[src/rtl/ptw_walk_ctrl.sv]
// Sv39 page-table-walk sequencer: fetches PTEs L3->L2->L1, feeds the external PTE checker
// and returns the leaf translation or a fault to the L2-TLB. One walk in flight.
module ptw_walk_ctrl #(
  parameter int unsigned VPN_LEN     = 27,
  parameter int unsigned PPN_LEN     = 44,
  parameter int unsigned PADDR_LEN   = 56,
  parameter int unsigned TIMEOUT_CYC = 256
) (
  input  logic                 clk_i,
  input  logic                 rst_i,
  input  logic                 flush_i,
  input  logic [PPN_LEN-1:0]   satp_ppn_i,
  input  logic                 req_valid_i,
  output logic                 req_ready_o,
  input  logic [VPN_LEN-1:0]   req_vpn_i,
  output logic                 mem_req_valid_o,
  input  logic                 mem_req_ready_i,
  output logic [PADDR_LEN-1:0] mem_req_addr_o,
  input  logic                 mem_ans_valid_i,
  input  logic [63:0]          mem_ans_data_i,
  input  logic                 mem_ans_err_i,
  output logic                 chk_en_o,
  output logic [1:0]           chk_level_o,
  output logic [PPN_LEN-1:0]   chk_ppn_o,
  output logic [7:0]           chk_ctrl_o,
  input  logic [1:0]           chk_exception_i,
  input  logic                 chk_done_i,
  output logic                 ans_valid_o,
  input  logic                 ans_ready_i,
  output logic [PPN_LEN-1:0]   ans_ppn_o,
  output logic [7:0]           ans_ctrl_o,
  output logic [1:0]           ans_level_o,
  output logic [1:0]           ans_exception_o
);

  localparam logic [1:0] LVL_ROOT   = 2'd0;
  localparam logic [1:0] LVL_L3     = 2'd1;
  localparam logic [1:0] LVL_L2     = 2'd2;
  localparam logic [1:0] LVL_L1     = 2'd3;
  localparam logic [1:0] EXC_NONE   = 2'd0;
  localparam logic [1:0] EXC_ACCESS = 2'd2;

  localparam int unsigned CNT_W = (TIMEOUT_CYC > 0) ? $clog2(TIMEOUT_CYC + 1) : 1;
  localparam int unsigned AW    = PPN_LEN + 12;

  typedef enum logic [2:0] {
    S_IDLE, S_CHECK, S_MEM_REQ, S_MEM_WAIT, S_RESP, S_DRAIN
  } state_e;

  state_e             state_q;
  logic [VPN_LEN-1:0] vpn_q;
  logic [CNT_W-1:0]   cnt_q;

  logic [1:0]    next_level_c;
  logic [8:0]    slice_c;
  logic [AW-1:0] pte_addr_c;
  logic          timeout_c;
  logic          cnt_sat_c;
  logic          unused_data_c;

  // Address of the next-level PTE, computed from the table PPN currently held for the checker
  assign next_level_c = (chk_level_o == LVL_L1) ? LVL_L1 : chk_level_o + 2'd1;

  always_comb begin
    slice_c = vpn_q[8:0];
    case (next_level_c)
      LVL_L3:  slice_c = vpn_q[26:18];
      LVL_L2:  slice_c = vpn_q[17:9];
      default: slice_c = vpn_q[8:0];
    endcase
  end

  assign pte_addr_c    = {chk_ppn_o, 12'h000} + AW'({slice_c, 3'b000});
  assign timeout_c     = (TIMEOUT_CYC != 0) && (cnt_q == CNT_W'(TIMEOUT_CYC - 1));
  assign cnt_sat_c     = (cnt_q == CNT_W'(TIMEOUT_CYC));
  assign unused_data_c = ^{mem_ans_data_i[63:54], mem_ans_data_i[9:8]};

  always_ff @(posedge clk_i) begin
    if (rst_i) begin
      state_q         <= S_IDLE;
      req_ready_o     <= 1'b1;
      mem_req_valid_o <= 1'b0;
      chk_en_o        <= 1'b0;
      ans_valid_o     <= 1'b0;
      mem_req_addr_o  <= '0;
      vpn_q           <= '0;
      cnt_q           <= '0;
      chk_level_o     <= LVL_ROOT;
      chk_ppn_o       <= '0;
      chk_ctrl_o      <= '0;
      ans_ppn_o       <= '0;
      ans_ctrl_o      <= '0;
      ans_level_o     <= LVL_ROOT;
      ans_exception_o <= EXC_NONE;
    end else begin
      req_ready_o     <= 1'b0;
      mem_req_valid_o <= 1'b0;
      chk_en_o        <= 1'b0;
      ans_valid_o     <= 1'b0;
      unique case (state_q)
        S_IDLE: begin
          if (flush_i) begin
            req_ready_o <= 1'b1;
          end else if (req_valid_i) begin
            state_q     <= S_CHECK;
            chk_en_o    <= 1'b1;
            vpn_q       <= req_vpn_i;
            chk_ppn_o   <= satp_ppn_i;
            chk_level_o <= LVL_ROOT;
            chk_ctrl_o  <= '0;
          end else begin
            req_ready_o <= 1'b1;
          end
        end
        S_CHECK: begin
          if (flush_i) begin
            state_q     <= S_IDLE;
            req_ready_o <= 1'b1;
          end else if (chk_done_i) begin
            state_q         <= S_RESP;
            ans_valid_o     <= 1'b1;
            ans_level_o     <= chk_level_o;
            ans_exception_o <= chk_exception_i;
            ans_ppn_o       <= (chk_exception_i == EXC_NONE) ? chk_ppn_o : '0;
            ans_ctrl_o      <= (chk_exception_i == EXC_NONE) ? chk_ctrl_o : '0;
          end else begin
            state_q         <= S_MEM_REQ;
            mem_req_valid_o <= 1'b1;
            chk_level_o     <= next_level_c;
            mem_req_addr_o  <= PADDR_LEN'(pte_addr_c);
          end
        end
        S_MEM_REQ: begin
          if (flush_i) begin
            state_q     <= S_IDLE;
            req_ready_o <= 1'b1;
          end else if (mem_req_ready_i) begin
            state_q <= S_MEM_WAIT;
            cnt_q   <= '0;
          end else begin
            mem_req_valid_o <= 1'b1;
          end
        end
        S_MEM_WAIT: begin
          if (flush_i) begin
            // An answer in the flush cycle is consumed; otherwise it is still owed and must be drained
            if (mem_ans_valid_i) begin
              state_q     <= S_IDLE;
              req_ready_o <= 1'b1;
            end else begin
              state_q <= S_DRAIN;
              if (!cnt_sat_c) cnt_q <= cnt_q + CNT_W'(1);
            end
          end else if (mem_ans_valid_i && !mem_ans_err_i) begin
            state_q    <= S_CHECK;
            chk_en_o   <= 1'b1;
            chk_ctrl_o <= mem_ans_data_i[7:0];
            chk_ppn_o  <= mem_ans_data_i[10 +: PPN_LEN];
          end else if (mem_ans_valid_i || timeout_c) begin
            state_q         <= S_RESP;
            ans_valid_o     <= 1'b1;
            ans_level_o     <= chk_level_o;
            ans_exception_o <= EXC_ACCESS;
            ans_ppn_o       <= '0;
            ans_ctrl_o      <= '0;
          end else if (!cnt_sat_c) begin
            cnt_q <= cnt_q + CNT_W'(1);
          end
        end
        S_DRAIN: begin
          if (mem_ans_valid_i || timeout_c) begin
            state_q     <= S_IDLE;
            req_ready_o <= 1'b1;
          end else if (!cnt_sat_c) begin
            cnt_q <= cnt_q + CNT_W'(1);
          end
        end
        S_RESP: begin
          if (flush_i || ans_ready_i) begin
            state_q     <= S_IDLE;
            req_ready_o <= 1'b1;
          end else begin
            ans_valid_o <= 1'b1;
          end
        end
        default: begin
          state_q     <= S_IDLE;
          req_ready_o <= 1'b1;
        end
      endcase
    end
  end

endmodule
[config.mk]
export PLATFORM = asap7
export DESIGN_NAME = ptw_walk_ctrl
export DESIGN_NICKNAME = d
export VERILOG_FILES = /design/src/rtl/ptw_walk_ctrl.sv
export SDC_FILE = /design/constraint.sdc
export NUM_CORES = 1
export LEC_CHECK = 0
export BUFFER_PORTS_ARGS = -buffer_cell BUFx2_ASAP7_75t_R
export CAP_MARGIN = 30
export CORE_UTILIZATION = 54
export CORNER = WC
export DETAILED_ROUTE_END_ITERATION = 8
export HOLD_SLACK_MARGIN = 10.0
export MAX_ROUTING_LAYER = M5
export PLACE_DENSITY_LB_ADDON = 0.25
export SETUP_SLACK_MARGIN = 50.0
export SKIP_LAST_GASP = 1
export SYNTH_ARGS = -nofsm -noshare
export SYNTH_HDL_FRONTEND = slang
export SYNTH_SLANG_ARGS = --single-unit
[constraint.sdc]
# times in ps, capacitances in fF
create_clock -name clk_i -period 510 [get_ports clk_i]
set_input_delay 0 -clock clk_i [delete_from_list [all_inputs] [get_ports clk_i]]
set_output_delay 0 -clock clk_i [all_outputs]
set_load 1 [all_outputs]
==> impl_results.md, run 1 <==
* Area Growth Syn to Fin at 33.5%
* Nets at around 2,000
* Wirelength per Cell at 2.14 um
* Flops & latches, synth at approximately 210
* Leak Pwr at approximately 3000 nW
* Num CTS Buffers at 26
* FFs w/ async S/R, synth at 0%
* First-pass GRT wire length at between 5000 and 6000 um
* Critical Path Slowest Stage Cell: DFFHQNx3
* Footprint of the multi-input gates at ~64 um2
* VDD IR max at roughly 2.5 mV
* Setup crit end kind: flip-flop
* Site Rows at 62
* Critical path arrival at approximately 610 ps
* Fraction of layout cells with a size suffix above 1 at about 62%
* Total track usage at 16.3%
* Max_slew headroom at between 30 and 40%
* Seq/Total Area, Yosys at 39.3%
* Final HPWL DP at roughly 2400 um
* CTS tree: built
* CTS clock-pin slew for the worst setup and hold paths at between 20 and 25 ps
* Dpl cell area at ~160 um2
* Fillers at between 1,000 and 1,500
* Worst Hold Path Cells at 6
* Initial Util at approximately 54%
* Final wirelength at between 4000 and 5000 um
* Die width at about 19 um
* Port Buf Inserts at 300
* Tightest Pin Transition at about 190 ps
* Vias at between 10,000 and 15,000
* Syn avg cell area at approximately 0.12 um2
* CTS HTree Levels at 1
* # IOs at around 320
* Setup Viol. Count Final at 0
* Fin area at between 200 and 250 um2
* Via density at about 7
* Required time worst endpoint at approximately 650 ps
* Register area at ~60 um2
* Tmin final at between 400 and 500 ps
* Reported max-cap violation count at 0
* Pwr Density at a little under 6000 mW/mm2
* Critical Path Start Type: flip-flop
* Status: complete, no violations
* Setup TNS at 0 ps
* Fin. max-slew vios at 0
* Total congestion overflow at 0
* Synthesis Warnings at 1
* Crit path kind: flip-flop to flip-flop
* 1st-iter DRT viols at 352
* Die Y-Extent at approximately 19 um
* Critical path fanouts, max at 56
* Max stage delay on crit path at between 100 and 150 ps
* DRC Markers at 0
* First-pass DRT Iterations at 6
* Buf/Inv on CP at 3
* Delay-heaviest family, CP: buffers and inverters
* Vias in the first global route at roughly 12,000
* Most used DFF post-synth: DFFHQNx1
* Final period util at 92.8%
* Hold WC Path Type: input port to flip-flop
* CP cell instances: BUFx3, NAND2x1, OR4x1, BUFx6f, NAND2x1, OA211x2, BUFx2
* Unrepaired setup endpoints after global routing: true
* Clk Latency, worst-skew pair at between 100 and 150 ps
* Root Buffer Master: BUFx4
* Cell Area, Synth at between 150 and 200 um2
* Fmax at around 2100 MHz
* Number of routed nets with antenna violations at 0
* Total core area at between 200 and 300 um2
* # diodes at 0
* Num Clock Sinks at a little over 200
* Max Root-Sink Buffers at 3
* Mapped Cells at roughly 1,300
* Final Wtd Congestion at between 0.6 and 0.7
* Critical path's most frequent cell: NAND2x1
* R2R depth at 7
* Count of different cell masters after synthesis at 38
* Largest net degree at the start of global routing at 66
* Die ar. at between 300 and 400 um2
* WP depth at 7
* Fin. Hold Viols at 0
* Setup Skew at 12.6 ps
==> layer usage <==
| metal | global-route usage [%] | wire (um) | vias to the layer above |
|---|---|---|---|
| M1 | - | - | 5170 |
| M2 | 28.2 | 1450 | 7051 |
| M3 | 25.0 | 2100 | 1148 |
| M4 | 2.99 | 433 | 288 |
| M5 | 5.06 | 281 | 0 |
| M6 | - | 0 | 0 |
| M7 | - | 0 | - |
==> state kept, by name, indices dropped and copies added, names as in the netlist <==
| name | cells |
|---|---|
| mem_req_addr_o | 53 |
| mem_req_valid_o | 1 |
| chk_en_o | 1 |
| chk_ppn_o | 44 |
| cnt_q | 9 |
| ans_ctrl_o | 8 |
| ans_ppn_o | 44 |
| ans_exception_o | 2 |
| vpn_q | 27 |
| state_q | 3 |
| chk_ctrl_o | 8 |
| chk_level_o | 2 |
| ans_valid_o | 1 |
| ans_level_o | 2 |
| req_ready_o | 1 |
==> worst reg2reg max path, stage delays in order (launching register included) <==
cell      delay [ps]
DFFHQNx3         127
BUFx3             43
NAND2x1           25
OR4x1             49
BUFx6f            73
NAND2x1           51
OA211x2           66
BUFx2             34
==> cell usage in the layout (no fill, tap or decap), types with 2 or more instances in the layout <==
| master | n |
|---|---|
| OR2x4 | 3 |
| OA211x2 | 142 |
| OAI22x1 | 52 |
| OR2x2 | 3 |
| BUFx3 | 15 |
| OA31x2 | 2 |
| BUFx4f | 2 |
| NOR2x1 | 18 |
| AOI221x1 | 7 |
| DFFHQNx1 | 204 |
| AOI211x1 | 5 |
| AND2x2 | 111 |
| BUFx6f | 14 |
| OR4x2 | 3 |
| BUFx10 | 3 |
| AO21x1 | 9 |
| BUFx8 | 24 |
| BUFx4 | 4 |
| BUFx12f | 8 |
| OA21x2 | 23 |
| TIELOx1 | 3 |
| INVx1 | 191 |
| OR5x2 | 2 |
| AND5x1 | 3 |
| OR5x1 | 3 |
| OR3x1 | 66 |
| INVx2 | 2 |
| NAND2x1 | 86 |
| AND3x1 | 55 |
| BUFx2 | 773 |
| AND4x1 | 3 |
| OR4x1 | 5 |
==> through the flow <==
stage	utilization, %	power (mW)	cells	hold WS [ps]	worst slack, ps
finish	72.6	1.18	1987	15.8	36.6
floorplan	-	0.796	1284	23.3	31.6
global placement	57.5	0.812	1480	55.7	36.4
detailed placement	57.5	0.813	1480	56.0	25.9
global route	72.6	1.21	1987	10.5	29.2
CTS	67.7	1.14	1827	-33.9	44.5
==> final timing paths <==
path / from / slack (ps) / end
worst max-delay path: state_q[2]$_SDFFE_PP0P_ / 37 / vpn_q[14]$_SDFFE_PP0P_
worst max register to register: state_q[2]$_SDFFE_PP0P_ / 37 / vpn_q[14]$_SDFFE_PP0P_
worst min register to register: chk_ctrl_o[7]$_SDFFE_PP0P_ / 95 / ans_ctrl_o[7]$_SDFFE_PP0P_
worst min-delay path: mem_ans_data_i[21] / 16 / chk_ppn_o[11]$_SDFFE_PP0P_
==> cells in the mapped netlist (2+ instances only) <==
| cell type | count | area [um2] |
|---|---|---|
| BUFx2 | 243 | 17.7 |
| DFFHQNx1 | 206 | 60.1 |
| INVx1 | 194 | 8.49 |
| OA211x2 | 142 | 16.6 |
| AND2x2 | 112 | 9.80 |
| NAND2x1 | 86 | 7.52 |
| OR3x1 | 66 | 5.77 |
| AND3x1 | 56 | 4.90 |
| OAI22x1 | 52 | 7.58 |
| OA21x2 | 23 | 2.35 |
| NOR2x1 | 18 | 1.57 |
| BUFx3 | 12 | 1.05 |
| AO21x1 | 9 | 0.787 |
| AOI221x1 | 7 | 1.43 |
| AOI211x1 | 5 | 0.875 |
| OR4x1 | 5 | 0.510 |
| BUFx4f | 4 | 0.467 |
| BUFx6f | 4 | 0.583 |
| OR2x2 | 4 | 0.350 |
| OR5x1 | 4 | 0.467 |
| AND4x1 | 3 | 0.306 |
| AND5x1 | 3 | 0.350 |
| BUFx8 | 3 | 0.525 |
| OR2x4 | 3 | 0.350 |
| OR4x2 | 3 | 0.350 |
| AO221x1 | 2 | 0.292 |
| OA31x2 | 2 | 0.437 |
==> power breakdown <==
| part | internal [mW] | switching [mW] |
|---|---|---|
| clock network | 0.163 | 0.131 |
| registers | 0.469 | 0.0410 |
| logic | 0.201 | 0.171 |
| total | 0.832 | 0.343 |
==> timing repair <==
action / 4_1_cts / 5_1_grt
hold endpoints to repair: 152 / 62
setup endpoints to repair: 81 / 131
gates resized for setup: 17 / 49
setup buffers: 1 / 18
pin swaps: 0 / 6
gates cloned: 0 / 6
hold buffers: 305 / 136
==> area by class of cell <==
| class | instances | area share [%] |
|---|---|---|
| sequential | 206 | 29.4 |
| inverter | 194 | 4.19 |
| clock inverter | 1 | 0.0571 |
| timing repair buffer | 805 | 30.3 |
| multi-input combinational | 614 | 31.4 |
| clock buffer | 40 | 2.80 |
| tap | 124 | 1.77 |
| tie | 3 | 0.0643 |
==> cells by family after synthesis <==
group | synth area share [%]
buffers and inverters | 18.9
and+or+nand+nor | 21.4
AOI/OAI and AO/OA | 20.3
DFF | 39.3
xor gates and xnor gates | 0.105
other | 0.0286
No activity file was read; power rests on OpenSTA's default activity.
==> inputs of run 2 (changes only) <==
--- a/config.mk
+++ b/config.mk
@@ -5,14 +5,15 @@
 export SDC_FILE = /design/constraint.sdc
 export NUM_CORES = 1
 export LEC_CHECK = 0
-export BUFFER_PORTS_ARGS = -buffer_cell BUFx2_ASAP7_75t_R
 export CAP_MARGIN = 30
-export CORE_UTILIZATION = 54
+export CORE_UTILIZATION = 57
 export CORNER = WC
 export DETAILED_ROUTE_END_ITERATION = 8
+export DONT_BUFFER_PORTS = 1
 export HOLD_SLACK_MARGIN = 10.0
 export MAX_ROUTING_LAYER = M5
 export PLACE_DENSITY_LB_ADDON = 0.25
+export RECOVER_POWER = 100
 export SETUP_SLACK_MARGIN = 50.0
 export SKIP_LAST_GASP = 1
 export SYNTH_ARGS = -nofsm -noshare
==> constraint.sdc (replaced) <==
# times in ps, capacitances in fF
create_clock -name clk_i -period 420 [get_ports clk_i]
set_input_delay 0 -clock clk_i [delete_from_list [all_inputs] [get_ports clk_i]]
set_output_delay 0 -clock clk_i [all_outputs]
set_load 1 [all_outputs]
==> impl_results.md, run 2 (synthesis gave the netlist of run 1 again) <==
* Critical path fanouts, max at 29 (was 56)
* Num CTS Buffers at 26 (unchanged)
* Largest net degree at the start of global routing at 70 (was 66)
* M2 WL at 1450 um (about the same)
* VDD IR max at 4.99 mV (was 2.55 mV)
* Vias in the first global route at 10,100 (was 11,700)
* Hold WC Path Type: input port to flip-flop (unchanged)
* Fin. Hold Viols at 0 (unchanged)
* Delay-heaviest family, CP: simple AND/OR/NAND/NOR gates (was buffers and inverters)
* Leak Pwr at 2950 nW (was 3000 nW)
* Post-Place Cells at 1,217 (was 1,480)
* Die width at 18.4 um (was 18.8 um)
* Setup crit end kind: flip-flop (unchanged)
* Commonest non-fill, non-tap cell in the layout: BUFx2 (unchanged)
* Initial Util at 57.9% (was 54.4%)
* Critical Path Start Type: flip-flop (unchanged)
* Reported max-cap violation count at 0 (unchanged)
* Setup Skew at 11.0 ps (was 12.6 ps)
* CTS tree: built (unchanged)
* Number of routed nets with antenna violations at 0 (unchanged)
* M4 routed WL at 659 um (was 433 um)
* Pwr Density at 7350 mW/mm2 (was 5770 mW/mm2)
* CTS HTree Levels at 1 (unchanged)
* Die ar. at 338 um2 (was 354 um2)
* Unrepaired setup endpoints after global routing: true (unchanged)
* Setup Viol. Count Final at 190 (was 0)
* Max Root-Sink Buffers at 3 (unchanged)
* Total Power at 1.50 mW (was 1.18 mW)
* Post-route setup slack at -51.9 ps (was 36.6 ps)
* First-pass DRT Iterations at 6 (unchanged)
* Most frequent cells in the layout: BUFx2, DFFHQNx1, INVx1 (unchanged)
* Via density at 7.45 (was 6.87)
* Clk Latency, worst-skew pair at 142 ps (about the same)
* Final Wtd Congestion at 0.605 (was 0.609)
* Wirelength per Cell at 2.66 um (was 2.14 um)
* Violated checks: negative setup slack
* Fillers at 917 (was 1,255)
* # IOs at 316 (unchanged)
* Required time worst endpoint at 538 ps (was 646 ps)
* Port Buf Inserts at 0 (was 300)
* Critical path arrival at 590 ps (was 609 ps)
* Largest registers: mem_req_addr_o (53), ans_ppn_o (44), chk_ppn_o (44) (unchanged)
* Tmin final at 472 ps (was 473 ps)
* Buf/Inv on CP at 2 (was 3)
* CTS clock-pin slew for the worst setup and hold paths at 25 ps (about the same)
* Crit path kind: flip-flop to flip-flop (unchanged)
* Nets at 1,902 (was 1,996)
* Max stage delay on crit path at 110 ps (was 127 ps)
* Final std cells w/o fill at 1,894 (was 1,987)
* Fin. max-slew vios at 0 (unchanged)
* Final wirelength at 5030 um (was 4260 um)
* Final period util at 112% (was 92.8%)
* # diodes at 0 (unchanged)
* Max reg flops at 53 (unchanged)
* Setup TNS at -5363 ps (was 0 ps)
* Site Rows at 60 (was 62)
* CP cell instances: NOR2x1, AND2x2, BUFx6f, AOI221x1, BUFx10, OAI22x1, AND2x2 (was BUFx3, NAND2x1, OR4x1, BUFx6f, NAND2x1, OA211x2, BUFx2)
* Fraction of layout cells with a size suffix above 1 at 61.4% (was 61.6%)
* Highest routing layer actually used: M5 (unchanged)
* Die Y-Extent at 18.4 um (was 18.8 um)
* Tightest Pin Transition at 176 ps (was 193 ps)
* Top reg by flops: mem_req_addr_o (unchanged)
* Num Clock Sinks at 206 (unchanged)
* Status: complete, but fails checks (was complete, no violations)
* WHS at 18.8 ps (was 15.8 ps)
* Critical Path Slowest Stage Cell: DFFHQNx1 (was DFFHQNx3)
* Vias at 14,100 (was 13,700)
* Total congestion overflow at 0 (unchanged)
* 1st-iter DRT viols at 432 (was 352)
* Root Buffer Master: BUFx4 (unchanged)
* Max_slew headroom at 45.1% (was 39.8%)
* Total core area at 264 um2 (was 281 um2)
* First-pass GRT wire length at 5370 um (was 5890 um)
* Area Growth Syn to Fin at 33.9% (was 33.5%)
* DRC Markers at 0 (unchanged)
* Fmax at 2120 MHz (was 2110 MHz)
* Final HPWL DP at 2290 um (was 2390 um)
* Total track usage at 15.6% (was 16.3%)
* Critical path's most frequent cell: AND2x2 (was NAND2x1)
* M3 Wirelength at 2540 um (was 2100 um)
==> run 2: layout make-up <==
class / instances / area (um2) / share of cell area, %
well taps: 120 / 3.50 / 1.71
inverters: 194 / 8.60 / 4.20
clock buffers: 46 / 6.15 / 3.00
repair buffers: 711 / 60.1 / 29.4
multi-input cells: 614 / 66.2 / 32.3
flip-flops and latches: 206 / 60.1 / 29.3
tie cells: 3 / 0.131 / 0.0641
==> run 2: metrics by stage <==
stage	area (um2)	setup WS, ps	util (%)
6_report	205	-51.9	77.5
5_1_grt	205	-58.6	77.5
4_1_cts	172	-19.2	64.9
3_5_place_dp	145	-22.0	55.0
3_3_place_gp	145	-20.5	55.0
2_1_floorplan	159	-58.2	-
==> run 2: path summary, 6_finish.rpt <==
path	from	slack, ps	cells after the start	to
max	state_q[1]$_SDFFE_PP0P_	-52	7	ans_ppn_o[30]$_SDFFE_PP0P_
min	mem_ans_data_i[17]	19	6	chk_ppn_o[7]$_SDFFE_PP0P_
max reg2reg	state_q[1]$_SDFFE_PP0P_	-52	7	ans_ppn_o[30]$_SDFFE_PP0P_
min reg2reg	cnt_q[8]$_SDFFE_PP0P_	99	1	cnt_q[8]$_SDFFE_PP0P_
==> run 2: repair_timing <==
action	in CTS	in global routing
setup endpoints to repair	201	201
hold buffers	255	316
hold endpoints to repair	181	78
setup buffers	6	32
cloned	2	20
pin swaps	8	34
==> run 2: where the power goes <==
group / switching (mW) / internal (mW) / total [mW]
sequential: 0.0571 / 0.569 / 0.627
combinational: 0.235 / 0.271 / 0.509
clock: 0.164 / 0.206 / 0.370
==> run 2: tightest hold or removal path, stage by stage <==
cell and delay (ps):
BUFx2 19, BUFx2 24, BUFx2 23, AND3x1 33, OR3x1 23, OA211x2 33
==> run 2: layer usage <==
metal / up-vias / track usage (%)
M7: - / -
M3: 1514 / 23.4
M2: 7246 / 27.6
M6: 0 / -
M5: 0 / 3.97
M4: 355 / 3.93
M1: 4987 / -
==> inputs of run 3 (changes only) <==
--- a/config.mk
+++ b/config.mk
@@ -15,6 +15,7 @@
 export PLACE_DENSITY_LB_ADDON = 0.25
 export RECOVER_POWER = 100
 export SETUP_SLACK_MARGIN = 50.0
+export SKIP_CTS_REPAIR_TIMING = 1
 export SKIP_LAST_GASP = 1
 export SYNTH_ARGS = -nofsm -noshare
 export SYNTH_HDL_FRONTEND = slang
==> impl_results.md, run 3 (synthesis gave the netlist of run 1 again) <==
* Crit path kind: flip-flop to flip-flop (unchanged)
* Vias at 11,100 (was 14,100)
* Final Util at 64.8% (was 77.5%)
* Fin. Hold Viols at 78 (was 0)
* VDD IR max at 4.74 mV (was 4.99 mV)
* Fin. max-slew vios at 0 (unchanged)
* Setup crit end kind: flip-flop (unchanged)
* Largest net degree at the start of global routing at 74 (was 70)
* Die Y-Extent at 18.4 um (unchanged)
* Footprint of the multi-input gates at 65.2 um2 (was 66.2 um2)
* WHS at -39.4 ps (was 18.8 ps)
* Number of routed nets with antenna violations at 0 (unchanged)
* Reported max-cap violation count at 0 (unchanged)
* Critical Path Slowest Stage Cell: DFFHQNx3 (was DFFHQNx1)
* CP cell instances: INVx2, OR4x1, OR5x1, BUFx10, OAI22x1, AND2x2 (was NOR2x1, AND2x2, BUFx6f, AOI221x1, BUFx10, OAI22x1, AND2x2)
* Buf/Inv on CP at 2 (unchanged)
* Top reg by flops: mem_req_addr_o (unchanged)
* DRC Markers at 0 (unchanged)
* Cell Int Power at 0.961 mW (was 1.05 mW)
* First-pass GRT wire length at 4740 um (was 5370 um)
* Max_slew headroom at 52.2% (was 45.1%)
* Num Clock Sinks at 206 (unchanged)
* Site Rows at 60 (unchanged)
* Total track usage at 13.9% (was 15.6%)
* Largest registers: mem_req_addr_o (53), ans_ppn_o (44), chk_ppn_o (44) (unchanged)
* Sw Pwr at 0.389 mW (was 0.456 mW)
* Area Growth Syn to Fin at 12.0% (was 33.9%)
* Post-route setup slack at -42.2 ps (was -51.9 ps)
* Flop2flop setup slack at -42 ps (was -52 ps)
* Pwr Density at 7890 mW/mm2 (was 7350 mW/mm2)
* Most frequent cells in the layout: BUFx2, DFFHQNx1, INVx1 (unchanged)
* Tightest Pin Transition at 153 ps (was 176 ps)
* Status: complete, but fails checks (unchanged)
* Vias in the first global route at 8,695 (was 10,100)
* Register area at 60.1 um2 (unchanged)
* FF-to-FF Start: state_q[2]$_SDFFE_PP0P_ (was state_q[1]$_SDFFE_PP0P_)
* Total congestion overflow at 0 (unchanged)
* M3 Wirelength at 1580 um (was 2540 um)
* Sw frac at 28.7% (was 30.3%)
* Nets at 1,535 (was 1,902)
* M4 routed WL at 409 um (was 659 um)
* CTS clock-pin slew for the worst setup and hold paths at 24 ps (was 25 ps)
* CTS tree: built (unchanged)
* CP endpoint: ans_ppn_o[28]$_SDFFE_PP0P_ (was ans_ppn_o[30]$_SDFFE_PP0P_)
* Critical path arrival at 577 ps (was 590 ps)
* Hold WC Path Type: input port to flip-flop (unchanged)
* Tmin final at 462 ps (was 472 ps)
* Fraction of layout cells with a size suffix above 1 at 50.5% (was 61.4%)
* Sequential Power Share at 45.9% (was 41.6%)
* Delay-heaviest family, CP: simple AND/OR/NAND/NOR gates (unchanged)
* Critical path fanouts, max at 28 (was 29)
* Clock share of power at 26.6% (was 24.6%)
* 1st-iter DRT viols at 338 (was 432)
* Max stage delay on crit path at 115 ps (was 110 ps)
* Max Root-Sink Buffers at 3 (unchanged)
* # IOs at 316 (unchanged)
* Via density at 7.25 (was 7.45)
* Setup Skew at 10.7 ps (was 11.0 ps)
* Final Wtd Congestion at 0.605 (unchanged)
* Initial Util at 57.9% (unchanged)
* Violated checks: negative hold slack, negative setup slack (was negative setup slack)
* R2R depth at 6 (was 7)
* Gate power share at 27.5% (was 33.8%)
* Port Buf Inserts at 0 (unchanged)
* Final period util at 110% (was 112%)
* Critical Path Start Type: flip-flop (unchanged)
* Crit path launch: state_q[2]$_SDFFE_PP0P_ (was state_q[1]$_SDFFE_PP0P_)
* Root Buffer Master: BUFx4 (unchanged)
* Commonest non-fill, non-tap cell in the layout: BUFx2 (unchanged)
* Wirelength per Cell at 2.28 um (was 2.66 um)
* Setup Viol. Count Final at 144 (was 190)
* Worst R2R End: ans_ppn_o[28]$_SDFFE_PP0P_ (was ans_ppn_o[30]$_SDFFE_PP0P_)
* Die width at 18.4 um (unchanged)
* Max reg flops at 53 (unchanged)
* Num CTS Buffers at 26 (unchanged)
* M2 WL at 1250 um (was 1450 um)
* Leak Pwr at 2330 nW (was 2950 nW)
* WP depth at 6 (was 7)
* Die ar. at 338 um2 (unchanged)
* Fillers at 1,170 (was 917)
* Final HPWL DP at 2290 um (unchanged)
* Total core area at 264 um2 (unchanged)
* Required time worst endpoint at 535 ps (was 538 ps)
* Final wirelength at 3490 um (was 5030 um)
* First-pass DRT Iterations at 5 (was 6)
* CTS HTree Levels at 1 (unchanged)
* Pre-CTS WS at -22.0 ps (unchanged)
* Unrepaired setup endpoints after global routing: true (unchanged)
* # diodes at 0 (unchanged)
* Fmax at 2160 MHz (was 2120 MHz)
* Clk Latency, worst-skew pair at 140 ps (was 142 ps)
run 3: cell count changes in the layout (fill, tap and decap cells not counted), sizes merged:
| cell | delta |
|---|---|
| BUF | -367 |
run 3: layout make-up:
type                       count  share of cell area [%]
tap                          120                    2.04
multi-input combinational    614                    38.1
clock buffer                  46                    3.59
inverter                     194                    5.01
timing repair buffer         344                    16.1
sequential                   206                    35.1
tie                            3                  0.0766
run 3: worst register-to-register path, stage by stage (launching register included):
cell and delay [ps]:
DFFHQNx3 115, INVx2 24, OR4x1 64, OR5x1 81, BUFx10 58, OAI22x1 59, AND2x2 37
run 3: power by group through the flow:
stage	sequential (mW)	combinational [mW]	clock (mW)
after global routing	0.624	0.389	0.380
after CTS	0.620	0.325	0.364
after global placement	0.636	0.323	0
final	0.620	0.372	0.360
after floorplan	0.630	0.384	0
after detailed placement	0.636	0.323	0
run 3: how the worst min path moves through the flow:
stage               startpoint                          to  slack [ps]  cells past startpoint
2_1_floorplan  mem_ans_valid_i       cnt_q[8]$_SDFFE_PP0P_          23                      2
3_3_place_gp             rst_i      ans_valid_o$_SDFF_PP0_          -5                      1
3_5_place_dp             rst_i      ans_valid_o$_SDFF_PP0_          -5                      1
4_1_cts                  rst_i      ans_valid_o$_SDFF_PP0_        -155                      1
5_1_grt         satp_ppn_i[23]  chk_ppn_o[23]$_SDFFE_PP0P_         -48                      4
6_report         req_vpn_i[18]      vpn_q[18]$_SDFFE_PP0P_         -39                      4
run 3: layer usage:
metal / track usage [%] / vias up / part of all wire, %
M7: - / - / 0
M6: - / 0 / 0
M5: 4.56 / 0 / 6.9
M4: 3.57 / 237 / 12
M3: 19.2 / 875 / 45
M2: 25.3 / 5704 / 36
M1: - / 4253 / -
run 3: per-stage QoR:
stage / TNS, ps / total power [mW] / area (um2) / cells
after detailed placement: -1492 / 0.960 / 145 / 1217
final: -2950 / 1.35 / 171 / 1527
after CTS: -1866 / 1.31 / 151 / 1263
after floorplan: -3492 / 1.01 / 159 / 1284
after global placement: -1020 / 0.958 / 145 / 1217
after global routing: -4464 / 1.39 / 171 / 1527
